[config.mk]
export PLATFORM = ihp-sg13g2
export DESIGN_NAME = hdmi_timing_gen
export DESIGN_NICKNAME = d
export VERILOG_FILES = /design/src/rtl/hdmi_pkg.sv /design/src/rtl/hdmi_delay_line.sv /design/src/rtl/hdmi_timing_gen.sv
export SDC_FILE = /design/constraint.sdc
export NUM_CORES = 1
export LEC_CHECK = 0
export ABC_CLOCK_PERIOD_IN_PS = 2800
export BUFFER_PORTS_ARGS = -buffer_cell sg13g2_buf_2
export CAP_MARGIN = 20
export CORE_MARGIN = 18
export CORE_UTILIZATION = 30
export CTS_CLUSTER_DIAMETER = 50
export DETAILED_ROUTE_END_ITERATION = 10
export GPL_TIMING_DRIVEN = 0
export PLACE_DENSITY = 0.44
export SYNTH_ARGS = -nofsm -noshare
export SYNTH_HDL_FRONTEND = slang
export SYNTH_SLANG_ARGS = --single-unit
[constraint.sdc]
create_clock -name clk_low -period 2.8 [get_ports clk_low]
set_input_delay 0.28 -clock clk_low [delete_from_list [all_inputs] [get_ports clk_low]]
set_output_delay 0.28 -clock clk_low [all_outputs]
set_load 0.03 [all_outputs]
[src/rtl/hdmi_pkg.sv]
`default_nettype none
// ============================================================================
// Module      : hdmi_pkg
// Description : Shared definitions for the HDMI video timing generator.
//               Encoder mode codes, default 640x480@60 timing, FSM state
//               type and the colour-bar lookup.
// Revision    : 1.0 - initial release
// ============================================================================
package hdmi_pkg;

    // TMDS encoder mode codes
    localparam logic [1:0] STATE_CTRL  = 2'd0;
    localparam logic [1:0] STATE_VIDEO = 2'd2;

    // Default 640x480 timing
    localparam int DEF_H_ACTIVE = 640;
    localparam int DEF_H_FP     = 16;
    localparam int DEF_H_SYNC   = 96;
    localparam int DEF_H_BP     = 48;
    localparam int DEF_V_ACTIVE = 480;
    localparam int DEF_V_FP     = 10;
    localparam int DEF_V_SYNC   = 2;
    localparam int DEF_V_BP     = 33;

    typedef enum logic [1:0] {
        FSM_IDLE   = 2'd0,
        FSM_ACTIVE = 2'd1,
        FSM_DRAIN  = 2'd2
    } fsm_t;

    // Colour bars left to right, packed as {red, green, blue}
    function automatic logic [23:0] bar_colour(input logic [2:0] idx);
        logic [23:0] c;
        case (idx)
            3'd0:    c = 24'hFFFFFF; // white
            3'd1:    c = 24'hFFFF00; // yellow
            3'd2:    c = 24'h00FFFF; // cyan
            3'd3:    c = 24'h00FF00; // green
            3'd4:    c = 24'hFF00FF; // magenta
            3'd5:    c = 24'hFF0000; // red
            3'd6:    c = 24'h0000FF; // blue
            default: c = 24'h000000; // black
        endcase
        return c;
    endfunction

endpackage
`default_nettype wire

[src/rtl/hdmi_delay_line.sv]
`default_nettype none
// ============================================================================
// Module      : hdmi_delay_line
// Description : Fixed-depth shift register with a configurable reset value.
//               Used to hold the encoder control stream back until the RAM
//               data for the same pixel arrives.
// Ports       : clk, rst (async, active-high), i_din -> o_dout (DEPTH cycles)
// Revision    : 1.0 - initial release
// ============================================================================
module hdmi_delay_line #(
    parameter int              WIDTH   = 8,
    parameter int              DEPTH   = 1,
    parameter logic [WIDTH-1:0] RST_VAL = '0
) (
    input  logic             clk,
    input  logic             rst,
    input  logic [WIDTH-1:0] i_din,
    output logic [WIDTH-1:0] o_dout
);

    logic [WIDTH-1:0] r_sr [DEPTH];

    always_ff @(posedge clk or posedge rst) begin
        if (rst) begin
            for (int i = 0; i < DEPTH; i++) r_sr[i] <= RST_VAL;
        end else begin
            r_sr[0] <= i_din;
            for (int i = 1; i < DEPTH; i++) r_sr[i] <= r_sr[i-1];
        end
    end

    assign o_dout = r_sr[DEPTH-1];

endmodule
`default_nettype wire

[src/rtl/hdmi_timing_gen.sv]
`default_nettype none
// ============================================================================
// Module      : hdmi_timing_gen
// Description : Parametrised video timing and frame-buffer fetch generator.
//               Counters -> registered RAM address -> RAM (RD_LAT) -> output
//               register; the control stream is delayed to match.
// Ports       : clk_low/reset        pixel clock, async active-high reset
//               run                  start / keep generating frames
//               ram_addr/ram_rd_en   frame-buffer read request
//               ram_red/green/blue   RAM data, RD_LAT cycles after ram_addr
//               state/ctl            encoder mode and {vsync,hsync}
//               pix_red/green/blue   pixel data aligned with state
//               frame_start/busy     frame pulse and in-frame flag
//               test_mode            colour-bar select (optional)
// Options     : HDMI_TIMING_TEST_PATTERN_EN adds the colour-bar generator.
// Revision    : 1.0 - initial release
// ============================================================================
module hdmi_timing_gen
    import hdmi_pkg::*;
#(
    parameter int                H_ACTIVE    = DEF_H_ACTIVE,
    parameter int                H_FP        = DEF_H_FP,
    parameter int                H_SYNC      = DEF_H_SYNC,
    parameter int                H_BP        = DEF_H_BP,
    parameter int                V_ACTIVE    = DEF_V_ACTIVE,
    parameter int                V_FP        = DEF_V_FP,
    parameter int                V_SYNC      = DEF_V_SYNC,
    parameter int                V_BP        = DEF_V_BP,
    parameter bit                HSYNC_POL   = 1'b1,
    parameter bit                VSYNC_POL   = 1'b1,
    parameter int                ADDR_W      = 26,
    parameter logic [ADDR_W-1:0] BASE_ADDR   = '0,
    parameter int                LINE_STRIDE = DEF_H_ACTIVE,
    parameter int                RD_LAT      = 1
) (
    input  logic              clk_low,
    input  logic              reset,
    input  logic              run,
`ifdef HDMI_TIMING_TEST_PATTERN_EN
    input  logic              test_mode,
`endif
    output logic [ADDR_W-1:0] ram_addr,
    output logic              ram_rd_en,
    input  logic [7:0]        ram_red,
    input  logic [7:0]        ram_green,
    input  logic [7:0]        ram_blue,
    output logic [1:0]        state,
    output logic [1:0]        ctl,
    output logic [7:0]        pix_red,
    output logic [7:0]        pix_green,
    output logic [7:0]        pix_blue,
    output logic              frame_start,
    output logic              busy
);

    localparam int H_TOTAL  = H_ACTIVE + H_FP + H_SYNC + H_BP;
    localparam int V_TOTAL  = V_ACTIVE + V_FP + V_SYNC + V_BP;
    localparam int HC_W     = $clog2(H_TOTAL);
    localparam int VC_W     = $clog2(V_TOTAL);
    localparam int HS_START = H_ACTIVE + H_FP;
    localparam int HS_END   = HS_START + H_SYNC;
    localparam int VS_START = V_ACTIVE + V_FP;
    localparam int VS_END   = VS_START + V_SYNC;

    localparam logic [ADDR_W-1:0] C_STRIDE   = ADDR_W'(LINE_STRIDE);
    localparam logic [1:0]        C_CTL_IDLE = {~VSYNC_POL, ~HSYNC_POL};

`ifdef HDMI_TIMING_TEST_PATTERN_EN
    localparam int C_BAR_W = (H_ACTIVE / 8 > 0) ? H_ACTIVE / 8 : 1;
    localparam int BP_W    = $clog2(C_BAR_W + 1);
    localparam int DL_W    = 9;
    localparam logic [DL_W-1:0] C_DL_RST = {STATE_CTRL, C_CTL_IDLE, 1'b0, 4'b0};
`else
    localparam int DL_W    = 5;
    localparam logic [DL_W-1:0] C_DL_RST = {STATE_CTRL, C_CTL_IDLE, 1'b0};
`endif

    fsm_t              r_fsm;
    logic [HC_W-1:0]   r_hc;
    logic [VC_W-1:0]   r_vc;
    logic [ADDR_W-1:0] r_line_start;

    logic [31:0] w_hc32, w_vc32;
    logic        w_running, w_hc_last, w_frame_end;
    logic        w_active, w_fetch, w_hs, w_vs, w_fs;
    logic [1:0]  w_state, w_ctl;
    logic [DL_W-1:0] w_dl_in, w_dl_out;
    logic [1:0]  w_dl_state, w_dl_ctl;
    logic        w_dl_fs;

    assign w_hc32      = 32'(r_hc);
    assign w_vc32      = 32'(r_vc);
    assign w_running   = (r_fsm != FSM_IDLE);
    assign w_hc_last   = (w_hc32 == H_TOTAL - 1);
    assign w_frame_end = w_hc_last && (w_vc32 == V_TOTAL - 1);

    // ------------------------------------------------------------------
    // Run/stop control; busy is registered alongside the state
    // ------------------------------------------------------------------
    always_ff @(posedge clk_low or posedge reset) begin
        if (reset) begin
            r_fsm <= FSM_IDLE;
            busy  <= 1'b0;
        end else begin
            case (r_fsm)
                FSM_IDLE: begin
                    if (run) begin
                        r_fsm <= FSM_ACTIVE;
                        busy  <= 1'b1;
                    end
                end
                FSM_ACTIVE: begin
                    if (!run) begin
                        // Stopping on the very last pixel needs no drain
                        if (w_frame_end) begin
                            r_fsm <= FSM_IDLE;
                            busy  <= 1'b0;
                        end else begin
                            r_fsm <= FSM_DRAIN;
                        end
                    end
                end
                FSM_DRAIN: begin
                    if (run) begin
                        r_fsm <= FSM_ACTIVE;
                    end else if (w_frame_end) begin
                        r_fsm <= FSM_IDLE;
                        busy  <= 1'b0;
                    end
                end
                default: begin
                    r_fsm <= FSM_IDLE;
                    busy  <= 1'b0;
                end
            endcase
        end
    end

    // ------------------------------------------------------------------
    // Raster counters and line-start address
    // ------------------------------------------------------------------
    always_ff @(posedge clk_low or posedge reset) begin
        if (reset) begin
            r_hc         <= '0;
            r_vc         <= '0;
            r_line_start <= BASE_ADDR;
        end else if (!w_running) begin
            r_hc         <= '0;
            r_vc         <= '0;
            r_line_start <= BASE_ADDR;
        end else if (w_hc_last) begin
            r_hc <= '0;
            if (w_frame_end) begin
                r_vc         <= '0;
                r_line_start <= BASE_ADDR;
            end else begin
                // Also steps through blanking lines; harmless, reloaded at vc 0
                r_vc         <= r_vc + VC_W'(1);
                r_line_start <= r_line_start + C_STRIDE;
            end
        end else begin
            r_hc <= r_hc + HC_W'(1);
        end
    end

    // ------------------------------------------------------------------
    // Per-pixel control decode from the counters
    // ------------------------------------------------------------------
    assign w_active = w_running && (w_hc32 < H_ACTIVE) && (w_vc32 < V_ACTIVE);
    assign w_hs     = w_running && (w_hc32 >= HS_START) && (w_hc32 < HS_END);
    assign w_vs     = w_running && (w_vc32 >= VS_START) && (w_vc32 < VS_END);
    assign w_fs     = w_running && (r_hc == '0) && (r_vc == '0);
    assign w_state  = w_active ? STATE_VIDEO : STATE_CTRL;
    assign w_ctl    = {w_vs ^ ~VSYNC_POL, w_hs ^ ~HSYNC_POL};

`ifdef HDMI_TIMING_TEST_PATTERN_EN
    logic            r_tp_mode;
    logic [BP_W-1:0] r_bar_px;
    logic [2:0]      r_bar;
    logic            w_dl_tp;
    logic [2:0]      w_dl_bar;

    // Mode is only allowed to change between frames
    always_ff @(posedge clk_low or posedge reset) begin
        if (reset) begin
            r_tp_mode <= 1'b0;
        end else if (!w_running || w_frame_end) begin
            r_tp_mode <= test_mode;
        end
    end

    // Bar index tracks hc without a divider
    always_ff @(posedge clk_low or posedge reset) begin
        if (reset) begin
            r_bar_px <= '0;
            r_bar    <= 3'd0;
        end else if (!w_running || w_hc_last) begin
            r_bar_px <= '0;
            r_bar    <= 3'd0;
        end else if (w_hc32 < H_ACTIVE) begin
            if (32'(r_bar_px) == C_BAR_W - 1) begin
                r_bar_px <= '0;
                if (r_bar != 3'd7) r_bar <= r_bar + 3'd1;
            end else begin
                r_bar_px <= r_bar_px + BP_W'(1);
            end
        end
    end

    assign w_fetch = w_active && !r_tp_mode;
    assign w_dl_in = {w_state, w_ctl, w_fs, r_tp_mode, r_bar};
    assign {w_dl_state, w_dl_ctl, w_dl_fs, w_dl_tp, w_dl_bar} = w_dl_out;
`else
    assign w_fetch = w_active;
    assign w_dl_in = {w_state, w_ctl, w_fs};
    assign {w_dl_state, w_dl_ctl, w_dl_fs} = w_dl_out;
`endif

    // ------------------------------------------------------------------
    // RAM request, one cycle behind the counters
    // ------------------------------------------------------------------
    always_ff @(posedge clk_low or posedge reset) begin
        if (reset) begin
            ram_addr  <= BASE_ADDR;
            ram_rd_en <= 1'b0;
        end else begin
            ram_rd_en <= w_fetch;
            if (w_fetch) ram_addr <= r_line_start + ADDR_W'(r_hc);
        end
    end

    // Address register stage plus RD_LAT RAM cycles
    hdmi_delay_line #(
        .WIDTH   (DL_W),
        .DEPTH   (RD_LAT + 1),
        .RST_VAL (C_DL_RST)
    ) u_delay (
        .clk    (clk_low),
        .rst    (reset),
        .i_din  (w_dl_in),
        .o_dout (w_dl_out)
    );

    // ------------------------------------------------------------------
    // Output register: control and pixel data for the same pixel
    // ------------------------------------------------------------------
    always_ff @(posedge clk_low or posedge reset) begin
        if (reset) begin
            state       <= STATE_CTRL;
            ctl         <= C_CTL_IDLE;
            frame_start <= 1'b0;
            {pix_red, pix_green, pix_blue} <= 24'h0;
        end else begin
            state       <= w_dl_state;
            ctl         <= w_dl_ctl;
            frame_start <= w_dl_fs;
            if (w_dl_state == STATE_VIDEO) begin
`ifdef HDMI_TIMING_TEST_PATTERN_EN
                if (w_dl_tp)
                    {pix_red, pix_green, pix_blue} <= bar_colour(w_dl_bar);
                else
                    {pix_red, pix_green, pix_blue} <= {ram_red, ram_green, ram_blue};
`else
                {pix_red, pix_green, pix_blue} <= {ram_red, ram_green, ram_blue};
`endif
            end else begin
                {pix_red, pix_green, pix_blue} <= 24'h0;
            end
        end
    end

endmodule
`default_nettype wire
==> flow_summary.toml, run 1 <==
[status]
result_of_the_run = "finished with violations"
failing_checks = "max-fanout violations"

[floorplan]
core_area_um2 = 27900
nWellTaps = 0
fp-row-count = 44
floorplan.die_area_um2 = 41700
dieWidth_um = 204
io_pins = 84
die-height_um = 204
start_util_pct = 30.5

[clocking]
clock-root-buffer = "buf_8"
cts_hold_repair.buffers = 0
cts.path.max_buffers = 2
clk_transition_reported_paths_ps = 30
cts.repair.resized = 0
cts_tree = "built"
tritoncts.num_buffers = 17
post-cts-setup-buffers = 0
clk_latency_ps = 310
h-tree-depth = 4
clkSinkCount = 104

[drt]
via_count = 3513
remaining_drc_errors = 0
detailedRoute.firstIterationViolations = 137
detail_route.wirelength_um = 16300
detail_route.vias_per_cell = 6.03
drtAntennaViolNets = 0
drt-wirelength-per-cell_um = 27.9
dr.pass1.iters = 4

[sta]
tightestPinTransition_ps = 465
layout_setup_ws_ps = 586
finalCriticalPeriod_ps = 2210
report.final.slew_viol_count = 0
pins_over_their_fanout_limit = 1
finalSetupViolations = 0
fin_worst_hold_slack_ps = 121
rsz0062_at_grt = "false"
final.setup_skew_ps = 17.7
total_count_of_hold_check_failures_in_the_final_report = 0
layout_worst_path_cycle_share_pct = 79.1
maxSlewHeadroom_pct = 81.5
achievable-frequency_mhz = 452

[placement]
post-place-ws_ps = 563
gpl.final_weighted_congestion = 0.522
hpwlAfterDp_um = 12500
io_buffers = 82
place_area_um2 = 9500

[synthesis]
yosysTopAreaCellShare_pct = 60.0
netlist_instances = 439
fraction_of_the_mapped_netlist_area_in_compound_gates_pct = 7.25
synthesis.nets = 466
synthTopCellsByCount = "104 x dfrbpq_1, 46 x nor2_1, 34 x and2_1, 33 x a21oi_1, 31 x xnor2_1"
synth_simple_gate_area_share_pct = 20.1
synth.avg_cell_area_um2 = 19.3
ys_ff_latch = 104
dominant_cell_by_count_in_the_synthesized_netlist = "dfrbpq_1"
synthDistinctLibCells = 33
synth_top_flop_cell = "dfrbpq_1"
synth.area.mux_share_pct = 2.16
yosysWarnings = 1
synth.area.top_cells = "dfrbpq_1 60%, xnor2_1 5.3%, nor2_1 3.9%"
yosysTopAreaCell = "dfrbpq_1"
largest_family_of_logic_cells_by_synthesized_area = "simple AND/OR/NAND/NOR gates"
synth_area_um2 = 8490
register_area_share_after_synthesis_pct = 60.0
post_synth_xor_area_fraction_pct = 6.67

[pwr]
vdd_ir_drop_max_v = 0.00531
p_per_area_nw_per_um2 = 376
pwr-share-comb_pct = 9.1
power.sequential.fraction_pct = 57.2
clockPowerShare_pct = 33.7
internal-power_mw = 3.17
post-layout-total-power_mw = 3.87
netSwitchingPower_mw = 0.699
static-leakage-power_nw = 1150
switching_part_of_the_total_power_pct = 18.1

[finish]
area_growth_pct = 21.3
fin_nets = 604
drive_gt1_share_pct = 20.1
post-route-cell-area_um2 = 10300
insertedDiodeCount = 0
filler_instances = 1767

[critical_path]
critPathLaunchType = "flop"
critical_path.endpoint_type = "flop"
required_ps = 2970
path_class = "flop to flop"
worstPathArrival_ps = 2380
timing.reg2reg.worst_path_depth = 12
path_max_fanout = 8

[global_route]
globalRoute.totalOverflow = 0
globalRouteTotalUtil_pct = 5.41
antenna_found_initial = 0
first_global_vias = 3803
grt_max_degree = 17
grt_first_pass_wirelength_um = 25700

[run]
maxCapViolations = 0

[min_path]
hold_path_class = "input port to flop"
holdPathStages = 2
==> through the flow <==
| stage | util [%] | setup TNS, ps | cells |
|---|---|---|---|
| floorplan | - | 0 | 439 |
| global placement | 33.1 | -28510 | 521 |
| detailed placement | 34.1 | 0 | 558 |
| CTS | 36.9 | 0 | 583 |
| global route | 36.9 | 0 | 583 |
| finish | 36.9 | 0 | 583 |
==> cells by family after synthesis <==
| kind of cell | after synthesis |
|---|---|
| buffers and inverters | 37 |
| AOI/OAI and AO/OA | 63 |
| other | 1 |
| xor gates and xnor gates | 39 |
| DFF | 104 |
| muxes | 10 |
| and+or+nand+nor | 185 |
==> sequential cells by signal, indices dropped and copies added, names as in the netlist <==
register / cells
busy: 1
r_line_start: 19
u_delay.o_dout: 4
ram_rd_en: 1
r_hc: 10
r_fsm: 2
pix_blue: 8
frame_start: 1
pix_green: 8
u_delay.r_sr: 3
state: 1
r_vc: 10
pix_red: 8
ram_addr: 26
ctl: 2
==> placed cells by master (no fill, tap or decap), drive strengths merged <==
master | synthesis | layout
a21o | 6 | 6
a21oi | 33 | 33
a221oi | 4 | 4
and2 | 34 | 34
and3 | 5 | 5
and4 | 5 | 5
buf | 25 | 161
dfrbpq | 104 | 104
inv | 12 | 20
mux2 | 10 | 10
nand2 | 20 | 20
nand2b | 3 | 3
nand3 | 17 | 17
nand3b | 3 | 3
nand4 | 14 | 14
nor2 | 46 | 46
nor3 | 16 | 16
nor4 | 9 | 9
o21ai | 20 | 20
or2 | 3 | 3
or3 | 10 | 10
tielo | 1 | 1
xnor2 | 31 | 31
xor2 | 8 | 8
==> path summary, 6_finish.rpt <==
check	startpoint	end	slack, ps
hold / removal	ram_red[0]	pix_red[0]	120
max in group asynchronous	reset	ram_addr[9]	1840
min in group asynchronous	reset	ram_rd_en	500
setup reg to reg	r_hc[8]	r_line_start[13]	590
hold reg to reg	u_delay.o_dout[1]	ctl[0]	190
setup / recovery	r_hc[8]	r_line_start[13]	590
==> power by group through the flow <==
stage               combinational, mW  sequential (mW)  clock, mW
global route                    0.387             2.22       1.39
global placement                0.346             2.24          0
finish                          0.351             2.21       1.30
floorplan                       0.124             2.32          0
CTS                             0.363             2.21       1.34
detailed placement              0.361             2.23          0
==> metal layers <==
layer / routed length, um / up-vias / track usage (%)
Metal1: - / 1883 / -
Metal2: 8530 / 1609 / 13.3
Metal3: 7590 / 21 / 8.82
Metal4: 141 / 0 / 0
Metal5: 0 / - / 0
==> critical path, stage by stage, from the launching register on <==
cell and delay [ps]:
dfrbpq_1 170, buf_2 70, buf_1 170, and2_1 140
nand4_1 200, buf_4 140, buf_1 150, o21ai_1 300
buf_8 160, buf_1 210, buf_8 140, buf_1 170
a21oi_1 70
==> layout make-up <==
| class | instances | area [um2] | share of cell area [%] |
|---|---|---|---|
| timing repair buffer | 119 | 1010 | 9.84 |
| inverter | 12 | 65.3 | 0.635 |
| clock buffer | 17 | 749 | 7.28 |
| tie | 1 | 7.26 | 0.0705 |
| sequential | 104 | 5090 | 49.5 |
| buffer | 25 | 249 | 2.42 |
| clock inverter | 8 | 43.5 | 0.423 |
| multi-input combinational | 297 | 3070 | 29.8 |
No activity file was read; power rests on OpenSTA's default activity.
==> run 2: changes to the inputs <==
ABC_CLOCK_PERIOD_IN_PS = 2000   (was 2800)
PLACE_DENSITY = 0.46   (was 0.44)
clock period = 2 ns   (was 2.8 ns; I/O delays follow)
==> flow_summary.toml, run 2 (synthesis gave the netlist of run 1 again) <==
[status]
result_of_the_run = "finished with violations"
failing_checks = "max-fanout violations"

[clocking]
clkSinkCount = 104
clk_latency_ps = 300
tritoncts.num_buffers = 17
clk_transition_reported_paths_ps = 30
cts_tree = "built"
h-tree-depth = 4
cts_hold_repair.buffers = 0
cts.path.max_buffers = 2
clock-root-buffer = "buf_8"

[sta]
total_count_of_hold_check_failures_in_the_final_report = 0
pins_over_their_fanout_limit = 1
report.final.slew_viol_count = 0
tightestPinTransition_ps = 447
final.setup_skew_ps = 5.41
finalSetupViolations = 0
achievable-frequency_mhz = 559
layout_worst_path_cycle_share_pct = 89.5
fin_worst_hold_slack_ps = 49.5
maxSlewHeadroom_pct = 82.2
finalCriticalPeriod_ps = 1790
rsz0062_at_grt = "false"

[drt]
dr.pass1.iters = 4
detail_route.vias_per_cell = 5.88
drt-wirelength-per-cell_um = 27.9
via_count = 3439
remaining_drc_errors = 0
detail_route.wirelength_um = 16300
drtAntennaViolNets = 0
detailedRoute.firstIterationViolations = 112

[critical_path]
timing.critical_path.slowest_stage_cell = "and4_2"
required_ps = 2180
path_max_fanout = 8
path_class = "flop to flop"
worst_path_most_repeated_cell = "buf_2"
critPathLaunchType = "flop"
worstPathArrival_ps = 1970
slowest_delay_ps = 250
worstPathCellList = "and4_2, nand4_1, buf_4, buf_2, o21ai_1, buf_2, buf_8, buf_2, buf_8, buf_2, nor2_1"
critical_path.endpoint_type = "flop"

[pwr]
internal-power_mw = 4.44
static-leakage-power_nw = 1150
power.sequential.fraction_pct = 57.2
netSwitchingPower_mw = 0.977
switching_part_of_the_total_power_pct = 18.0
clockPowerShare_pct = 33.7
vdd_ir_drop_max_v = 0.00560
p_per_area_nw_per_um2 = 525
pwr-share-comb_pct = 9.2

[finish]
fin_nets = 606
filler_instances = 1750
drive_gt1_share_pct = 21.2
largest_reg_flops = 26
finish.cell_count_without_fillers = 585
most-common-layout-cells = "103 x dfrbpq_1, 94 x buf_2, 47 x buf_1"
utilization_pct = 37.0
max_flop_register = "ram_addr"
area_growth_pct = 21.6
insertedDiodeCount = 0
layout.cells.most_common = "dfrbpq_1"
reg.largest.list = "ram_addr: 26 flops, r_line_start: 19 flops"

[global_route]
grt_max_degree = 17
globalRouteTotalUtil_pct = 5.38
antenna_found_initial = 0
grt_first_pass_wirelength_um = 25400
globalRoute.totalOverflow = 0
first_global_vias = 3703

[floorplan]
die-height_um = 204
floorplan.die_area_um2 = 41700
core_area_um2 = 27900
dieWidth_um = 204
start_util_pct = 30.5
nWellTaps = 0
io_pins = 84
fp-row-count = 44

[placement]
gpl.final_weighted_congestion = 0.523
io_buffers = 82
placedCellCount = 557
hpwlAfterDp_um = 12400

[min_path]
hold_path_class = "input port to flop"

[run]
maxCapViolations = 0
run 2: critical path: cells and delay by family, from the launching register on:
family / cells / cell delay, ps
buffers and inverters: 7 / 830
DFF: 1 / 240
AOI/OAI and AO/OA: 1 / 120
and+or+nand+nor: 3 / 480
run 2: stage by stage:
step	setup slack (ps)	setup TNS [ps]	area, um2	total power, mW
finish	211	0	10300	5.41
global route	57.0	0	10300	5.59
CTS	63.5	0	10300	5.48
detailed placement	-196	-1520	9490	3.63
global placement	202	0	9230	3.61
floorplan	682	0	8490	3.41
run 2: repair_timing:
action	CTS	global route
hold endpoints to repair	0	0
pin swaps	1	1
resized for setup	2	3
setup endpoints to repair	8	8
setup buffers	2	1
cloned	0	0
run 2: power by group through the flow:
stage	Combinational [mW]	Clock, mW	Sequential [mW]
after floorplan	0.173	0	3.24
after global placement	0.486	0	3.12
after detailed placement	0.507	0	3.12
after CTS	0.512	1.87	3.10
after global routing	0.542	1.94	3.11
final	0.496	1.82	3.09
run 2: layout make-up:
type	instances	area [um2]	area share, %
Clock buffer	17	749	7.26
Tie cell	1	7.26	0.0703
Timing Repair Buffer	121	1040	10.0
Buffer	25	249	2.41
Clock inverter	8	43.5	0.422
Inverter	12	67.1	0.651
Sequential cell	104	5100	49.4
Multi-Input combinational cell	297	3070	29.8
run 2: layer usage:
metal / global-route usage [%] / vias up / wire [um]
Metal2: 12.7 / 1546 / 8330
Metal1: - / 1867 / -
Metal5: 0 / - / 0
Metal3: 9.15 / 26 / 7850
Metal4: 0.0535 / 0 / 121
run 2: worst paths after layout:
path                                    from               end  slack [ps]  cells after the start
max                                  r_hc[1]  r_line_start[10]         210                     11
min                               ram_red[6]        pix_red[6]          50                      2
max reg2reg                          r_hc[1]  r_line_start[10]         210                     11
min reg2reg                u_delay.o_dout[1]            ctl[0]         190                      0
max in group asynchronous              reset        pix_red[5]        1110                      6
min in group asynchronous              reset           r_vc[9]         270                      3
==> run 3: changes to the inputs <==
--- a/config.mk
+++ b/config.mk
@@ -9,4 +9,6 @@
 export BUFFER_PORTS_ARGS = -buffer_cell sg13g2_buf_2
 export CAP_MARGIN = 20
+export CELL_PAD_IN_SITES_DETAIL_PLACEMENT = 1
+export CELL_PAD_IN_SITES_GLOBAL_PLACEMENT = 1
 export CORE_MARGIN = 18
 export CORE_UTILIZATION = 30
@@ -14,5 +16,5 @@
 export DETAILED_ROUTE_END_ITERATION = 10
 export GPL_TIMING_DRIVEN = 0
-export PLACE_DENSITY = 0.46
+export PLACE_DENSITY = 0.55
 export SYNTH_ARGS = -nofsm -noshare
 export SYNTH_HDL_FRONTEND = slang
==> constraint.sdc (replaced) <==
create_clock -name clk_low -period 2 [get_ports clk_low]
set_input_delay 0.3 -clock clk_low [delete_from_list [all_inputs] [get_ports clk_low]]
set_output_delay 0.3 -clock clk_low [all_outputs]
set_load 0.03 [all_outputs]
==> flow_summary.toml, run 3 (synthesis gave the netlist of run 1 again) <==
[status]
result_of_the_run = "finished with violations"
failing_checks = "max-fanout violations"

[floorplan]
nWellTaps = 0
floorplan.die_area_um2 = 41700
die-height_um = 204
io_pins = 84
start_util_pct = 30.5
core_area_um2 = 27900
fp-row-count = 44
dieWidth_um = 204

[critical_path]
critical_path.endpoint_type = "flop"
path_class = "flop to flop"
timing.reg2reg.worst_path_depth = 10
path_max_fanout = 8
critPathLaunchType = "flop"
worstPathArrival_ps = 1980
required_ps = 2170

[run]
maxCapViolations = 0

[clocking]
clk_latency_ps = 300
tritoncts.num_buffers = 17
cts_hold_repair.buffers = 0
cts_tree = "built"
clk_transition_reported_paths_ps = 30
clock-root-buffer = "buf_8"
clkSinkCount = 104
cts.path.max_buffers = 2
h-tree-depth = 4

[sta]
maxSlewHeadroom_pct = 80.9
report.final.slew_viol_count = 0
total_count_of_hold_check_failures_in_the_final_report = 0
fin_worst_hold_slack_ps = 152
pins_over_their_fanout_limit = 1
achievable-frequency_mhz = 552
tightestPinTransition_ps = 480
finalSetupViolations = 0
finalCriticalPeriod_ps = 1810
layout_worst_path_cycle_share_pct = 90.6
final.setup_skew_ps = 5.75

[finish]
drive_gt1_share_pct = 20.9
layout.cells.most_common = "dfrbpq_1"
largest_reg_flops = 26
most-common-layout-cells = "104 x dfrbpq_1, 93 x buf_2, 46 x nor2_1, 46 x buf_1, 34 x and2_1"
area_growth_pct = 21.4
max_flop_register = "ram_addr"
fin_nets = 604
reg.largest.list = "ram_addr: 26 flops, r_line_start: 19 flops"
insertedDiodeCount = 0
finish.cell_count_without_fillers = 583
post-route-cell-area_um2 = 10300

[placement]
placedCellCount = 556
io_buffers = 82
hpwlAfterDp_um = 13200
gpl.final_weighted_congestion = 0.544
place_area_um2 = 9490

[drt]
detail_route.wirelength_um = 17100
drtAntennaViolNets = 0
via_count = 3494
detailedRoute.firstIterationViolations = 114
remaining_drc_errors = 0
drt-wirelength-per-cell_um = 29.3
dr.pass1.iters = 6
detail_route.vias_per_cell = 5.99

[pwr]
p_per_area_nw_per_um2 = 526
post-layout-total-power_mw = 5.42
static-leakage-power_nw = 1110
vdd_ir_drop_max_v = 0.00961

[global_route]
first_global_vias = 3813
grt_max_degree = 17
globalRouteTotalUtil_pct = 5.66
antenna_found_initial = 0
grt_first_pass_wirelength_um = 27000
globalRoute.totalOverflow = 0

[min_path]
holdPathStages = 2
hold_path_class = "input port to flop"
[run 3: cell types whose count changed in the layout (fill, tap and decap cells not counted), sizes merged]
cell,delta
buf,-2
[run 3: cell type report]
type	count	area, um2
inverters	12	67.1
fillers	1914	17600
clock buffers	17	749
plain buffers	25	249
repair buffers	119	1020
multi-input cells	297	3070
clock inverters	8	43.5
tie cells	1	7.26
flip-flops and latches	104	5090
[run 3: critical path: stages (launching register included)]
cell and delay [ps]:
dfrbpq_1 240, and4_2 260, nand4_1 190, buf_4 130
buf_2 120, o21ai_1 180, buf_8 130, buf_2 140
buf_8 110, buf_2 130, a21oi_1 50
[run 3: worst paths after layout]
kind	from	end	slack, ps
worst max-delay path	r_hc[0]	r_line_start[13]	190
worst min register to register	u_delay.o_dout[1]	ctl[0]	190
worst min-delay path	ram_red[3]	pix_red[3]	150
max in group asynchronous	reset	r_line_start[17]	810
worst max register to register	r_hc[0]	r_line_start[13]	190
min in group asynchronous	reset	r_vc[0]	360
[run 3: power breakdown]
group	total, mW	internal (mW)	switching (mW)
clock	1.83	1.21	0.616
combinational	0.497	0.188	0.309
sequential	3.09	3.04	0.0588
[run 3: per-layer routing]
layer | vias up | wire length (um) | track usage, % | part of all wire [%]
Metal3 | 12 | 8210 | 9.71 | 48
Metal2 | 1612 | 8810 | 13.3 | 52
Metal4 | 0 | 65 | 0 | 0.38
Metal1 | 1870 | - | - | -
Metal5 | - | 0 | 0 | 0
[run 3: timing repair]
item	CTS	global route
pin swaps	1	2
gates cloned	0	0
gates resized for setup	2	2
setup endpoints to repair	8	9
setup buffers	1	1
[run 3: through the flow]
step | setup TNS, ps | setup WS (ps) | util [%]
after floorplan | 0 | 582 | -
after global placement | 0 | 116 | 33.1
after detailed placement | -1650 | -209 | 34.0
after CTS | 0 | 30.6 | 36.9
after global routing | -30.2 | -9.64 | 37.0
final | 0 | 188 | 37.0
